$ cat config.mk
export PLATFORM = asap7
export DESIGN_NAME = mux_arb_n
export DESIGN_NICKNAME = d
export VERILOG_FILES = /design/src/rtl/mux_pkg.sv /design/src/rtl/rr_pick.sv /design/src/rtl/mux_arb_n.sv
export SDC_FILE = /design/constraint.sdc
export NUM_CORES = 1
export LEC_CHECK = 0
export BUFFER_PORTS_ARGS = -buffer_cell BUFx4_ASAP7_75t_R
export CORE_ASPECT_RATIO = 1.2
export CORE_UTILIZATION = 47
export CORNER = TC
export DETAILED_ROUTE_END_ITERATION = 12
export PLACE_DENSITY = 0.79
export SLEW_MARGIN = 20
export SYNTH_ARGS = -nofsm -noshare
export SYNTH_HDL_FRONTEND = slang
export SYNTH_SLANG_ARGS = --single-unit
$ cat constraint.sdc
# times in ps, capacitances in fF
create_clock -name clk -period 830 [get_ports clk]
set_clock_uncertainty 10 [all_clocks]
set_input_delay 83 -clock clk [delete_from_list [all_inputs] [get_ports clk]]
set_output_delay 83 -clock clk [all_outputs]
set_load 5 [all_outputs]
$ cat src/rtl/mux_pkg.sv
// Shared encodings for the mux_arb_n output stage: channel-select modes and
// output-register FSM states.
package mux_pkg;

    localparam logic MODE_FIXED = 1'b0;
    localparam logic MODE_RR    = 1'b1;

    typedef enum logic {
        ST_EMPTY = 1'b0,
        ST_FULL  = 1'b1
    } state_e;

endpackage

$ cat src/rtl/rr_pick.sv
// Round-robin priority search: returns the first requesting channel found
// when scanning from ptr upward, wrapping modulo N.
module rr_pick #(
    parameter  int N  = 8,
    localparam int SW = $clog2(N)
) (
    input  logic [N-1:0]  req,
    input  logic [SW-1:0] ptr,
    output logic [SW-1:0] grant_idx,
    output logic          grant_vld
);

    // Scan from the far end back toward ptr so the closest requester wins last.
    always_comb begin
        grant_idx = '0;
        grant_vld = 1'b0;
        for (int i = N - 1; i >= 0; i--) begin
            if (req[(int'(ptr) + i) % N]) begin
                grant_idx = SW'((int'(ptr) + i) % N);
                grant_vld = 1'b1;
            end
        end
    end

endmodule

$ cat src/rtl/mux_arb_n.sv
// N-channel mux/arbiter feeding a single registered output word with
// valid/ready handshake. Optional transfer counter under MUX_ARB_STATS_EN.
module mux_arb_n
    import mux_pkg::*;
#(
    parameter  int N  = 8,
    parameter  int W  = 8,
    localparam int SW = $clog2(N)
) (
    input  logic           clk,
    input  logic           rst,
    input  logic           mode,
    input  logic [SW-1:0]  sel,
    input  logic [N-1:0]   in_valid,
    input  logic [N*W-1:0] in_data,
    output logic [N-1:0]   in_ready,
    output logic           out_valid,
    output logic [W-1:0]   out_data,
    output logic [SW-1:0]  out_ch,
    input  logic           out_ready
`ifdef MUX_ARB_STATS_EN
    ,
    output logic [15:0]    xfer_cnt
`endif
);

    state_e        state_q, state_d;
    logic [W-1:0]  data_q, data_d;
    logic [SW-1:0] ch_q, ch_d;
    logic [SW-1:0] ptr_q, ptr_d;

    logic [SW-1:0] rr_idx;
    logic          rr_vld;
    logic          fix_vld;
    logic [SW-1:0] grant_idx;
    logic          grant_vld;
    logic          load_en;
    logic          take;

    rr_pick #(.N(N)) u_rr_pick (
        .req       (in_valid),
        .ptr       (ptr_q),
        .grant_idx (rr_idx),
        .grant_vld (rr_vld)
    );

    always_comb begin
        // sel may exceed N-1 when N is not a power of two; such a select never grants.
        fix_vld   = (int'(sel) < N) && in_valid[sel];
        grant_idx = (mode == MODE_RR) ? rr_idx : sel;
        grant_vld = (mode == MODE_RR) ? rr_vld : fix_vld;
        load_en   = (state_q == ST_EMPTY) || out_ready;
        take      = !rst && load_en && grant_vld;
        in_ready  = take ? (N'(1) << grant_idx) : '0;

        state_d = state_q;
        data_d  = data_q;
        ch_d    = ch_q;
        ptr_d   = ptr_q;
        if (take) begin
            state_d = ST_FULL;
            data_d  = in_data[int'(grant_idx)*W +: W];
            ch_d    = grant_idx;
            if (mode == MODE_RR) begin
                ptr_d = (int'(grant_idx) == N - 1) ? '0 : grant_idx + SW'(1);
            end
        end else if (state_q == ST_FULL && out_ready) begin
            state_d = ST_EMPTY;
        end
    end

    always_ff @(posedge clk) begin
        if (rst) begin
            state_q <= ST_EMPTY;
            data_q  <= '0;
            ch_q    <= '0;
            ptr_q   <= '0;
        end else begin
            state_q <= state_d;
            data_q  <= data_d;
            ch_q    <= ch_d;
            ptr_q   <= ptr_d;
        end
    end

    assign out_valid = (state_q == ST_FULL);
    assign out_data  = data_q;
    assign out_ch    = ch_q;

`ifdef MUX_ARB_STATS_EN
    logic [15:0] cnt_q, cnt_d;

    // Counts output handshakes, sticking at all-ones.
    always_comb begin
        cnt_d = cnt_q;
        if (state_q == ST_FULL && out_ready && cnt_q != 16'hFFFF) begin
            cnt_d = cnt_q + 16'd1;
        end
    end

    always_ff @(posedge clk) begin
        if (rst) begin
            cnt_q <= '0;
        end else begin
            cnt_q <= cnt_d;
        end
    end

    assign xfer_cnt = cnt_q;
`endif

endmodule

* Word level (Yosys, flattened, before mapping)
Index checks and enable logic that the tools add are counted.
W data, S select, Z words.
** Storage, ports and cells
- Bits in registers :: 15
- Output and inout port bits :: 20
- Logic and storage cells :: 93
** Cells by class
- Add/sub/neg operators :: 8
- Order comparisons :: 9
- Eq/ne operators :: 1
- Shift-type cells :: 2
- Muxes and demuxes :: 47
- Bitwise logic cells :: 8
- Reductions and logical operators :: 14
** Operator list (count)
- $shiftx A64 B7 Y8 :: 1
- $lt A4 B5 Y1 const B :: 7
- $mux W3 :: 10
- $bmux W1 S3 :: 9
- $mux W1 :: 27
- $reduce_or A3 Y1 :: 7
- $add A3 B3 Y3 const B :: 4
- $lt A3 B4 Y1 const B :: 2
- $mux W8 :: 1
- $shl A1 B3 Y8 const A :: 1
- $and A1 B1 Y1 const A :: 7
- $add A3 B1 Y3 const B :: 2
- $add A3 B2 Y3 const B :: 2
- $eq A3 B1 Y1 const B :: 1
- $logic_and A1 B1 Y1 :: 3
- $reduce_and A2 Y1 :: 1
- $reduce_bool A2 Y1 :: 1
- $logic_not A1 Y1 :: 1
- $logic_or A1 B1 Y1 :: 1
- $not A1 Y1 :: 1

* Longest topological paths before layout
Gate-level depths: netlist of the first run.
- Word-level depth :: 17
- Depth in mapped cells :: 14
- Gate-level depth less buffers :: 10

* By module
Synthesis of the first run repeated with hierarchy kept, for this count alone.
** Second synthesis, totals
- Cells, all modules :: 348
- Area, all modules :: 39.512 um2
** By module, submodules not included
- mux_arb_n :: times used 1, cells an instance 221, area each 26.331 um2, seq. area each 4.374 um2
- rr_pick :: times used 1, cells an instance 127, area each 13.180 um2, seq. area each 0.000 um2

* Worst setup path before layout of the first run
Ideal clock, no wire load.
- Kind :: flip-flop to output port
- Start :: register ptr_q[0]
- End :: output port in_ready[0]
- Arrival :: 395.3 ps
- Required time :: 737.0 ps
- Path slack :: 341.7 ps
- Stages on the path, launching flop included :: 13
- Buffers on the path :: 2
- Cells stage by stage :: DFFHQNx1 BUFx2 BUFx2 AO21x1 AND3x1 INVx1 OA31x2 AO221x1 AOI22x1 OA21x2 NOR2x1 AND2x2 AND3x1
** Between the ends
- Word-level cells in the longest chain between the ends :: 15
- Elaborated cells on any way between the ends :: 51
- Classes of those cells :: add/sub (7); shift (1); mux (42); reduce/logical (1)
** Ends and longest elaborated chain
- start, declared :: RTL line mux_arb_n.sv:30 : logic [SW-1:0] ptr_q, ptr_d;
- start signal, assigned :: RTL line mux_arb_n.sv:82 : ptr_q <= ptr_d;
- $add A3 B3 Y3 :: RTL line rr_pick.sv:18, rr_pick.sv:19
- $bmux W1 S3 :: RTL line rr_pick.sv:18 : if (req[(int'(ptr) + i) % N]) begin
- $mux W1 (implied by the code) (2 in series) :: RTL line rr_pick.sv:18
- $mux W3 or $mux W1 (tied branches) (8 in series) :: RTL line rr_pick.sv:18
- $mux W3 or $mux W1 (tied branches) :: RTL line mux_arb_n.sv:50, mux_arb_n.sv:51
- $shl A1 B3 Y8 or $logic_and A1 B1 Y1 (tied branches) :: RTL line mux_arb_n.sv:54, mux_arb_n.sv:53
- $mux W8 * :: RTL line mux_arb_n.sv:54 : in_ready = take ? (N'(1) << grant_idx) : '0;
- end, declared :: RTL line mux_arb_n.sv:16 : output logic [N-1:0] in_ready,
Every way passes the cells marked *; elsewhere a longest branch is shown, timed or not. The select of a mux whose other input is x is not followed.

* Worst setup path after layout of the first run
- Start :: register ptr_q[1]
- End :: output port in_ready[2]
The elaborated chain is that of the path after synthesis.

==> summary.md, run 1 <==
| Metric | Value |
|---|---|
| Boundary pin count | roughly 100 |
| Most used flip-flop cell after synthesis | DFFHQNx1_ASAP7_75t_R |
| Total routing resource utilization after global routing | 0.1015 |
| Maximum buffer depth of the clock tree | 2 |
| Number of nets in the finished design | between 500 and 600 |
| RSZ-0062 raised after global routing | false |
| ANT cells | 0 |
| DPL Wire Length | roughly 860 µm |
| Area added between synthesis and finish | 26.66% |
| Register area share after synthesis | 0.1112 |
| Pins over their slew limit | 0 |
| Crit path arrival time | between 500 and 600 ps |
| Post-CTS setup buffer count | 0 |
| Clock-pin transition on the worst setup and hold timing paths | ~30 ps |
| Post-route cell area | 49.81 µm² |
| Highest achievable clock rate | approximately 1500 MHz |
| Peak supply drop | between 700 and 800 µV |
| Post-detailed-route DRC marker count | 0 |
| Leakage | ~43 nW |
| Placement Rows | 36 |
| Synthesized-area fraction occupied by ao, oa, aoi and oai cells | 0.4720 |
| Number of buffers added on ports | around 100 |
| Setup slack at placement | approximately 230 ps |
| Final critical path time including I/O delays and setup | approximately 660 ps |
| Core Box Area | a little over 80 µm² |
| TritonCTS buffer count | 3 |
| Detailed-route wire length | 1.058 mm |
| CTS tree | built |
| PD cells | about 3000 nW/µm² |
| Final setup violation count | 0 |
| Top library cells by usage in the layout, fill and taps aside | BUFx4_ASAP7_75t_R, INVx1_ASAP7_75t_R, OR3x1_ASAP7_75t_R, AO21x1_ASAP7_75t_R |
| Total number of clock tree sinks | 15 |
| Net count of the mapped netlist | 428 |
| Overall die area | approximately 120 µm² |
| Ratio of final minimum period to clock period | 0.7902 |
| Largest family of logic cells by synthesized area | compound AO/OA/AOI/OAI gates |
| Max-cap viol count | 0 |
| Clock Latency Late Sink | between 40 and 50 ps |
| Setup slack after layout | about 170 ps |
| Synth cell types | 33 |
| Post-synth ARST share | 0 |
| Starting density of the core | 0.4865 |
| HP Class | in2reg |
| Number of nets with antenna violations after detailed routing | 0 |
| GR Overflow Total | 0 |
| Number of DRC markers after the initial detailed-route iteration | between 150 and 200 |
| Count of state elements after synthesis | 15 |
| Data required time of the critical path | about 740 ps |
| DP Area | between 40 and 50 µm² |
| Average detailed-routed wire length per instance | 2.116 µm |
| Die Span X | 10.35 µm |
| Post-Synthesis Mean Instance Area | around 0.11 µm² |
| Height of the die | 12.02 µm |
| Summed instance area of the synthesized netlist | between 30 and 40 µm² |
| Final hold violations | 0 |
| CP endpoint kind | output port |
| Critical path type | reg2out |
| Ratio of cells with drive above 1 in the final layout | 0.5514 |
| Clock Tree Root | BUFx2_ASAP7_75t_R |
| Number of resized instances in the post-cts repair step | 0 |
| Most common cell after layout, fill and taps aside | BUFx4_ASAP7_75t_R |
| Sort of element at the start of the critical path | flop |
| XOR/XNOR Fraction of Synth Area | 0.02447 |
| Simple logic cell fraction of the synthesized area | 0.2963 |
| Vias in the first global route | 3498 |
| Transition at the pin with the smallest max-transition slack | roughly 150 ps |
| Total number of yosys warnings | 1 |
| Vias | between 3000 and 4000 |
| Global-route wire length before repair | between 1.5 and 2 mm |
| Number of levels in the clock H-tree | 1 |
| Run status | finished clean |
| Cells after synthesis | approximately 350 |
| Worst max-slew margin expressed relative to the limit | 0.5419 |
| Number of hold buffers added after CTS | 0 |
| Gp weighted congestion | between 0.5 and 0.6 |
| Maximum number of pins on one net before global-route repair | 40 |
| Area share of fa/ha/maj cells after synthesis | 0 |
| Summed negative setup slack over all endpoints | 0 ps |
| First drt pass iteration count | 3 |
| Vias per cell | between 7 and 8 |
| Critical path fanouts, max | 23 |
## power breakdown
group / internal (mW) / leakage [nW] / switching (mW) / total (mW)
combinational: 0.0571 / 39.3 / 0.0575 / 0.115
sequential: 0.0251 / 3.38 / 0.00140 / 0.0265
clock: 0.00492 / 0.273 / 0.00740 / 0.0123
## through the flow
step	total power, mW	hold WS [ps]	cells	util
floorplan	0.1211	45.75	349	-
global placement	0.1405	48.91	496	0.6126
detailed placement	0.1416	50.80	496	0.6126
CTS	0.1534	45.49	500	0.6162
global route	0.1588	42.98	500	0.6162
finish	0.1535	45.80	500	0.6162
## worst max-delay path, stage by stage (launching register included)
cell and delay, ps:
DFFHQNx1_ASAP7_75t_R 54, BUFx3_ASAP7_75t_R 43, INVx1_ASAP7_75t_R 58, AND2x2_ASAP7_75t_R 40, AO22x1_ASAP7_75t_R 33, NOR2x1_ASAP7_75t_R 26, AND3x1_ASAP7_75t_R 30, AND5x1_ASAP7_75t_R 51
NOR3x1_ASAP7_75t_R 68, AND2x2_ASAP7_75t_R 55, AND3x1_ASAP7_75t_R 21, BUFx4_ASAP7_75t_R 31
## kinds of logic (layout without fill, tap and decap cells)
| group | after synthesis | after routing |
|---|---|---|
| XOR/XNOR | 6 | 6 |
| buffers and inverters | 60 | 139 |
| AND/OR/NAND/NOR | 128 | 128 |
| flip-flops | 15 | 15 |
| AO/OA/AOI/OAI | 140 | 140 |
## path summary, 6_finish.rpt
path	start	to	slack (ps)	cells past startpoint
worst max-delay path	ptr_q[1]$_SDFFE_PP0P_	in_ready[2]	174	11
worst min-delay path	rst	out_ch[2]$_SDFFE_PP0P_	46	2
worst max register to register	ptr_q[1]$_SDFFE_PP0P_	out_data[7]$_SDFFE_PP0P_	245	12
worst min register to register	out_ch[2]$_SDFFE_PP0P_	out_ch[2]$_SDFFE_PP0P_	49	1
## metal layers
metal	vias up	wire length, µm	track usage
M7	-	0	0
M6	0	1	0.003032
M5	2	49	0.03614
M4	48	113	0.01377
M3	261	504	0.2025
M2	1947	390	0.2379
M1	1436	-	-
## cell type report
cell class	count	area, µm²
fillers	465	31.03
multi-input cells	274	31.17
clock buffers	4	0.2916
repair buffers	103	10.44
flip-flops and latches	15	4.374
well taps	72	2.100
inverters	32	1.429
## registers in the layout, indices dropped and copies added (netlist names)
name and flops:
out_data 8, out_valid 1, out_ch 3, ptr_q 3
## synth_stat cells, types with 11 or more instances
library cell,instances,share of area
INVx1_ASAP7_75t_R,31,0.034
OR3x1_ASAP7_75t_R,31,0.069
AO21x1_ASAP7_75t_R,30,0.067
AND2x2_ASAP7_75t_R,29,0.065
OA211x2_ASAP7_75t_R,29,0.086
OA21x2_ASAP7_75t_R,26,0.067
BUFx2_ASAP7_75t_R,23,0.043
NAND2x1_ASAP7_75t_R,17,0.038
AND3x1_ASAP7_75t_R,16,0.036
DFFHQNx1_ASAP7_75t_R,15,0.11
AND4x1_ASAP7_75t_R,11,0.029
Note: power is estimated with default switching activity, not from simulation.
==> run 2: changes to the inputs <==
==> constraint.sdc (replaced) <==
# times in ps, capacitances in fF
create_clock -name clk -period 640 [get_ports clk]
set_clock_uncertainty 10 [all_clocks]
set_input_delay 64 -clock clk [delete_from_list [all_inputs] [get_ports clk]]
set_output_delay 64 -clock clk [all_outputs]
set_load 5 [all_outputs]
==> run 2 against run 1 <==
Net effect: power grew 29%; critical path depth shrank 1; first-iteration DRC count shrank 46%; sequential power grew 30%; design area grew 0.59%; core utilization grew 0.36 points; cell count grew 0.40%; wire length shrank 0.19%; combinational power grew 30%; die area is the same; sequential cell count is the same; register-to-register slack lost 170 ps; critical path type unchanged; largest power group unchanged.
==> summary.md, run 2 (same netlist as run 1, synthesis figures left out) <==
| Metric | Value |
|---|---|
| Max reg flops | 8 |
| CP endpoint kind | output port |
| Crit path arrival time | between 500 and 600 ps |
| GR Overflow Total | 0 |
| Overall power of the completed layout | 0.1985 mW |
| Summed negative setup slack over all endpoints | 0 ps |
| GR peak layer | M3 |
| Ratio of final minimum period to clock period | 0.9630 |
| Global-route M4 utilization | 0.01634 |
| Number of hold buffers added after CTS | 0 |
| Ratio of cells with drive above 1 in the final layout | 0.5535 |
| Post-CTS setup buffer count | 0 |
| Final setup violation count | 0 |
| Placement Rows | 36 |
| Critical path fanouts, max | 19 |
| Critical path type | reg2out |
| Post-detailed-route DRC marker count | 0 |
| Total number of clock tree sinks | 15 |
| Maximum number of pins on one net before global-route repair | 40 |
| Number of nets with antenna violations after detailed routing | 0 |
| Number of buffers added on ports | 98 |
| Average detailed-routed wire length per instance | roughly 2.1 µm |
| Number of DRC markers after the initial detailed-route iteration | between 90 and 100 |
| Pins over their slew limit | 0 |
| Startpoint of the tightest hold check path | rst |
| Run status | finished clean |
| ANT cells | 0 |
| Start point of the critical path | ptr_q[1]$_SDFFE_PP0P_ |
| Number of resized instances in the post-cts repair step | 0 |
| Number of nets in the finished design | 510 |
| RSZ-0062 raised after global routing | false |
| CTS tree | built |
| Final hold violations | 0 |
| Clock-pin transition on the worst setup and hold timing paths | 28 ps |
| First drt pass iteration count | 4 |
| Transition at the pin with the smallest max-transition slack | about 140 ps |
| Boundary pin count | 99 |
| Data required time of the critical path | between 500 and 600 ps |
| PD cells | 3963 nW/µm² |
| DPL Wire Length | between 800 and 900 µm |
| Setup slack after layout | roughly 24 ps |
| Worst max-slew margin expressed relative to the limit | 0.5646 |
| Detailed-route wire length | around 1.1 mm |
| Highest achievable clock rate | between 1500 and 2000 MHz |
| Overall die area | 124.4 µm² |
| Core Box Area | 80.83 µm² |
| Most common cell after layout, fill and taps aside | BUFx4_ASAP7_75t_R |
| M3 Resource Use GR | 0.2259 |
| Leakage | between 40 and 50 nW |
| HP Class | in2reg |
| Sort of element at the start of the critical path | flop |
| Die Span X | a little over 10 µm |
| Post-route cell area | ~50 µm² |
| Starting density of the core | 0.4865 |
| Height of the die | approximately 12 µm |
| Setup slack at placement | 83.38 ps |
| Final critical path time including I/O delays and setup | 616.3 ps |
| Peak supply drop | around 1000 µV |
| Total routing resource utilization after global routing | 0.1018 |
| Max-cap viol count | 0 |
| M2 track utilization from global routing | 0.2158 |
| Vias per cell | between 7 and 8 |
| Area added between synthesis and finish | 27.40% |
| TritonCTS buffer count | 3 |
| Number of levels in the clock H-tree | 1 |
| DP Area | about 50 µm² |
| Clock Tree Root | BUFx2_ASAP7_75t_R |
| Vias in the first global route | around 3400 |
| Maximum buffer depth of the clock tree | 2 |
| Vias | roughly 3600 |
| Global-route wire length before repair | ~1.7 mm |
| Top library cells by usage in the layout, fill and taps aside | BUFx4_ASAP7_75t_R, INVx1_ASAP7_75t_R, OR3x1_ASAP7_75t_R, AO21x1_ASAP7_75t_R |
| Clock Latency Late Sink | ~43 ps |
| Gp weighted congestion | 0.5711 |
| Start of the worst register-to-register path | ptr_q[1]$_SDFFE_PP0P_ |
-- run 2: power breakdown --
group | total [mW] | internal [mW] | leakage (nW) | switching, mW
logic | 0.149 | 0.0749 | 39.9 | 0.0740
clock network | 0.0153 | 0.00637 | 0.273 | 0.00893
registers | 0.0344 | 0.0326 | 3.38 | 0.00180
-- run 2: layout make-up --
type	count	area, µm²
clock buffers	4	0.2916
fillers	483	30.73
inverters	32	1.429
multi-input cells	274	31.17
flip-flops and latches	15	4.374
well taps	72	2.100
repair buffers	105	10.73
-- run 2: layer usage --
| metal | wire length, µm | share of wire | vias up |
|---|---|---|---|
| M1 | - | - | 1440 |
| M2 | 369 | 0.35 | 1872 |
| M3 | 543 | 0.51 | 246 |
| M4 | 106 | 0.10 | 46 |
| M5 | 35 | 0.033 | 2 |
| M6 | 1 | 0.00095 | 0 |
| M7 | 0 | 0 | - |
-- run 2: path summary, 6_finish.rpt --
path,to,slack [ps],cells after the start
worst max-delay path,in_ready[4],24,10
worst min-delay path,out_ch[2]$_SDFFE_PP0P_,27,2
worst max register to register,out_data[6]$_SDFFE_PP0P_,76,11
worst min register to register,out_ch[2]$_SDFFE_PP0P_,49,1
-- run 2: per-stage QoR --
| stage | hold slack (ps) | cells | util |
|---|---|---|---|
| 3_5_place_dp | 49.57 | 498 | 0.6162 |
| 2_1_floorplan | 45.75 | 349 | - |
| 3_3_place_gp | 49.68 | 498 | 0.6162 |
| 5_1_grt | 25.20 | 502 | 0.6198 |
| 6_report | 26.67 | 502 | 0.6198 |
| 4_1_cts | 25.99 | 502 | 0.6198 |
-- run 2: critical path, stage by stage (launching register included) --
cell and delay [ps]:
DFFHQNx1_ASAP7_75t_R 82, INVx1_ASAP7_75t_R 58, OA211x2_ASAP7_75t_R 65, OR3x1_ASAP7_75t_R 38, OA21x2_ASAP7_75t_R 26, OA21x2_ASAP7_75t_R 28, AO31x2_ASAP7_75t_R 32, NOR2x1_ASAP7_75t_R 57
BUFx6f_ASAP7_75t_R 43, AND3x1_ASAP7_75t_R 29, BUFx4_ASAP7_75t_R 30
==> run 3: changes to the inputs <==
--- a/config.mk
+++ b/config.mk
@@ -10,7 +10,7 @@
 export CORE_UTILIZATION = 47
 export CORNER = TC
 export DETAILED_ROUTE_END_ITERATION = 12
-export PLACE_DENSITY = 0.79
+export PLACE_DENSITY = 0.75
 export SLEW_MARGIN = 20
 export SYNTH_ARGS = -nofsm -noshare
 export SYNTH_HDL_FRONTEND = slang
==> run 3 against run 2 <==
Net effect: die area did not move; largest power group unchanged; highest routed layer is now M5; core utilization rose by 0.090 points; worst setup slack gained 28 ps; clock-buffer cell count unchanged; design area rose by 0.15%; clock power is 42% higher; sequential share of layout area about the same; via count increased by 1.6%.
==> summary.md, run 3 (same netlist as run 1, synthesis figures left out) <==
| Metric | Value |
|---|---|
| TritonCTS buffer count | 3 |
| Number of DRC markers after the initial detailed-route iteration | 99 |
| Critical path type | reg2out |
| Worst path buffer plus inverter count | 2 |
| Maximum number of pins on one net before global-route repair | 40 |
| Overall power of the completed layout | a little over 0.2 mW |
| Clock Latency Late Sink | roughly 45 ps |
| Switching power summed over all nets | 0.08648 mW |
| Routed M2 length | 397 µm |
| Starting density of the core | 0.4865 |
| Critical path fanouts, max | 39 |
| Number of nets with antenna violations after detailed routing | 0 |
| Stage delay of the slowest cell on the critical path | about 53 ps |
| Maximum buffer depth of the clock tree | 2 |
| Critical path cell sequence | BUFx3 -> NAND2x1 -> XNOR2x2 -> OR3x1 -> OA21x2 -> OA21x2 -> AO31x2 -> OR2x2 -> AND2x2 -> AND2x2 -> BUFx4 |
| Number of levels in the clock H-tree | 1 |
| Clock Tree Root | BUFx2_ASAP7_75t_R |
| Overall die area | roughly 120 µm² |
| First drt pass iteration count | 4 |
| Leakage | roughly 44 nW |
| Area added between synthesis and finish | 27.59% |
| Highest achievable clock rate | between 1500 and 2000 MHz |
| Sort of element at the start of the critical path | flop |
| CP endpoint kind | output port |
| ANT cells | 0 |
| PD cells | 4082 nW/µm² |
| Worst max-slew margin expressed relative to the limit | 0.6389 |
| Height of the die | ~12 µm |
| Run status | finished clean |
| Placement Rows | 36 |
| Worst R2R End | out_data[5]$_SDFFE_PP0P_ |
| Footprint of the multi-input gates | roughly 31 µm² |
| Number of nets in the finished design | 510 |
| DPL Wire Length | between 800 and 900 µm |
| Final critical path time including I/O delays and setup | 588.5 ps |
| Detailed-route wire length | around 1.1 mm |
| Portion of total power attributed to combinational logic | 0.729 |
| Boundary pin count | 99 |
| RSZ-0062 raised after global routing | false |
| Cell type group with the largest total delay on the critical path | simple AND/OR/NAND/NOR gates |
| Vias | about 3700 |
| Max-cap viol count | 0 |
| Ratio of cells with drive above 1 in the final layout | 0.5535 |
| Data required time of the critical path | about 570 ps |
| Final setup violation count | 0 |
| Max reg flops | 8 |
| Core utilization of the finished layout | 0.6207 |
| Net switching fraction of the power | 0.4222 |
| Crit path depth | 11 |
| Top library cells by usage in the layout, fill and taps aside | BUFx4_ASAP7_75t_R, INVx1_ASAP7_75t_R, OR3x1_ASAP7_75t_R, AO21x1_ASAP7_75t_R |
| HP Class | in2reg |
| Power share of the clock group | 0.106 |
| Total number of clock tree sinks | 15 |
| Number of resized instances in the post-cts repair step | 0 |
| Seq. cell area | about 4.4 µm² |
| CTS tree | built |
| Number of cells on the worst reg-to-reg path | 12 |
| Vias per cell | 7.297 |
| Transition at the pin with the smallest max-transition slack | between 100 and 150 ps |
| Number of hold buffers added after CTS | 0 |
| Post-CTS setup buffer count | 0 |
| Pins over their slew limit | 0 |
| Global-route wire length before repair | between 1.5 and 2 mm |
| Crit path arrival time | roughly 510 ps |
| Fillers | between 400 and 500 |
| DP Area | 49.75 µm² |
| Post-detailed-route DRC marker count | 0 |
| GR Overflow Total | 0 |
| Highest-delay cell along the critical path | DFFHQNx1_ASAP7_75t_R |
| Ratio of final minimum period to clock period | 0.9195 |
| Vias in the first global route | 3511 |
| M3 routed wirelength | ~560 µm |
| Start point of the critical path | ptr_q[0]$_SDFFE_PP0P_ |
| Average detailed-routed wire length per instance | about 2.2 µm |
| Peak supply drop | ~1100 µV |
| Setup slack at placement | approximately 110 ps |
| Internal cell power | approximately 0.12 mW |
| Summed negative setup slack over all endpoints | 0 ps |
| Die Span X | just over 10 µm |
| Share of total power in sequential cells | 0.165 |
| Most common cell after layout, fill and taps aside | BUFx4_ASAP7_75t_R |
| Clock-pin transition on the worst setup and hold timing paths | 32 ps |
| Start of the worst register-to-register path | ptr_q[0]$_SDFFE_PP0P_ |
| Setup slack of the most critical reg-to-reg path | approximately 100 ps |
| Core Box Area | between 80 and 90 µm² |
| Post-route cell area | between 50 and 60 µm² |
| Gp weighted congestion | just over 0.6 |
| Number of buffers added on ports | slightly below 100 |
| CP Capture Point | in_ready[7] |
| Setup slack after layout | 51.49 ps |
| M4 wire length | roughly 90 µm |
| Final hold violations | 0 |
| Total routing resource utilization after global routing | 0.1073 |
run 3: worst min path at each step:
stage	startpoint	slack [ps]	depth (start not counted)	endpoint
finish	rst	24	2	out_ch[2]$_SDFFE_PP0P_
global route	rst	22	2	out_ch[2]$_SDFFE_PP0P_
CTS	rst	24	2	out_ch[2]$_SDFFE_PP0P_
detailed placement	out_ch[2]$_SDFFE_PP0P_	48	1	out_ch[2]$_SDFFE_PP0P_
global placement	out_ch[2]$_SDFFE_PP0P_	48	1	out_ch[2]$_SDFFE_PP0P_
floorplan	out_ch[2]$_SDFFE_PP0P_	46	1	out_ch[2]$_SDFFE_PP0P_
run 3: cell type report:
type | count | share of cell area
Timing Repair Buffer | 105 | 0.2127
Inverter | 32 | 0.02848
Clock buffer | 4 | 0.008428
Multi-Input combinational cell | 274 | 0.6213
Sequential cell | 15 | 0.08718
Tap cell | 72 | 0.04185
run 3: power groups by stage:
| stage | Clock [mW] | Sequential [mW] | Combinational, mW |
|---|---|---|---|
| after floorplan | 0 | 0.0350 | 0.122 |
| after global placement | 0 | 0.0349 | 0.148 |
| after detailed placement | 0 | 0.0350 | 0.149 |
| after CTS | 0.0220 | 0.0338 | 0.149 |
| after global routing | 0.0227 | 0.0340 | 0.155 |
| final | 0.0218 | 0.0337 | 0.149 |
run 3: per-layer routing:
metal / up-vias / track usage / share of wire
M1: 1440 / - / -
M2: 1940 / 0.2328 / 0.36
M3: 234 / 0.2376 / 0.52
M4: 49 / 0.01954 / 0.082
M5: 0 / 0.02431 / 0.039
M6: 0 / 0 / 0
M7: - / 0 / 0
run 3: per-stage QoR:
stage / hold slack [ps] / cells
after global placement: 48.16 / 498
after global routing: 21.51 / 502
after CTS: 24.35 / 502
final: 24.13 / 502
after detailed placement: 47.90 / 498
after floorplan: 45.75 / 349
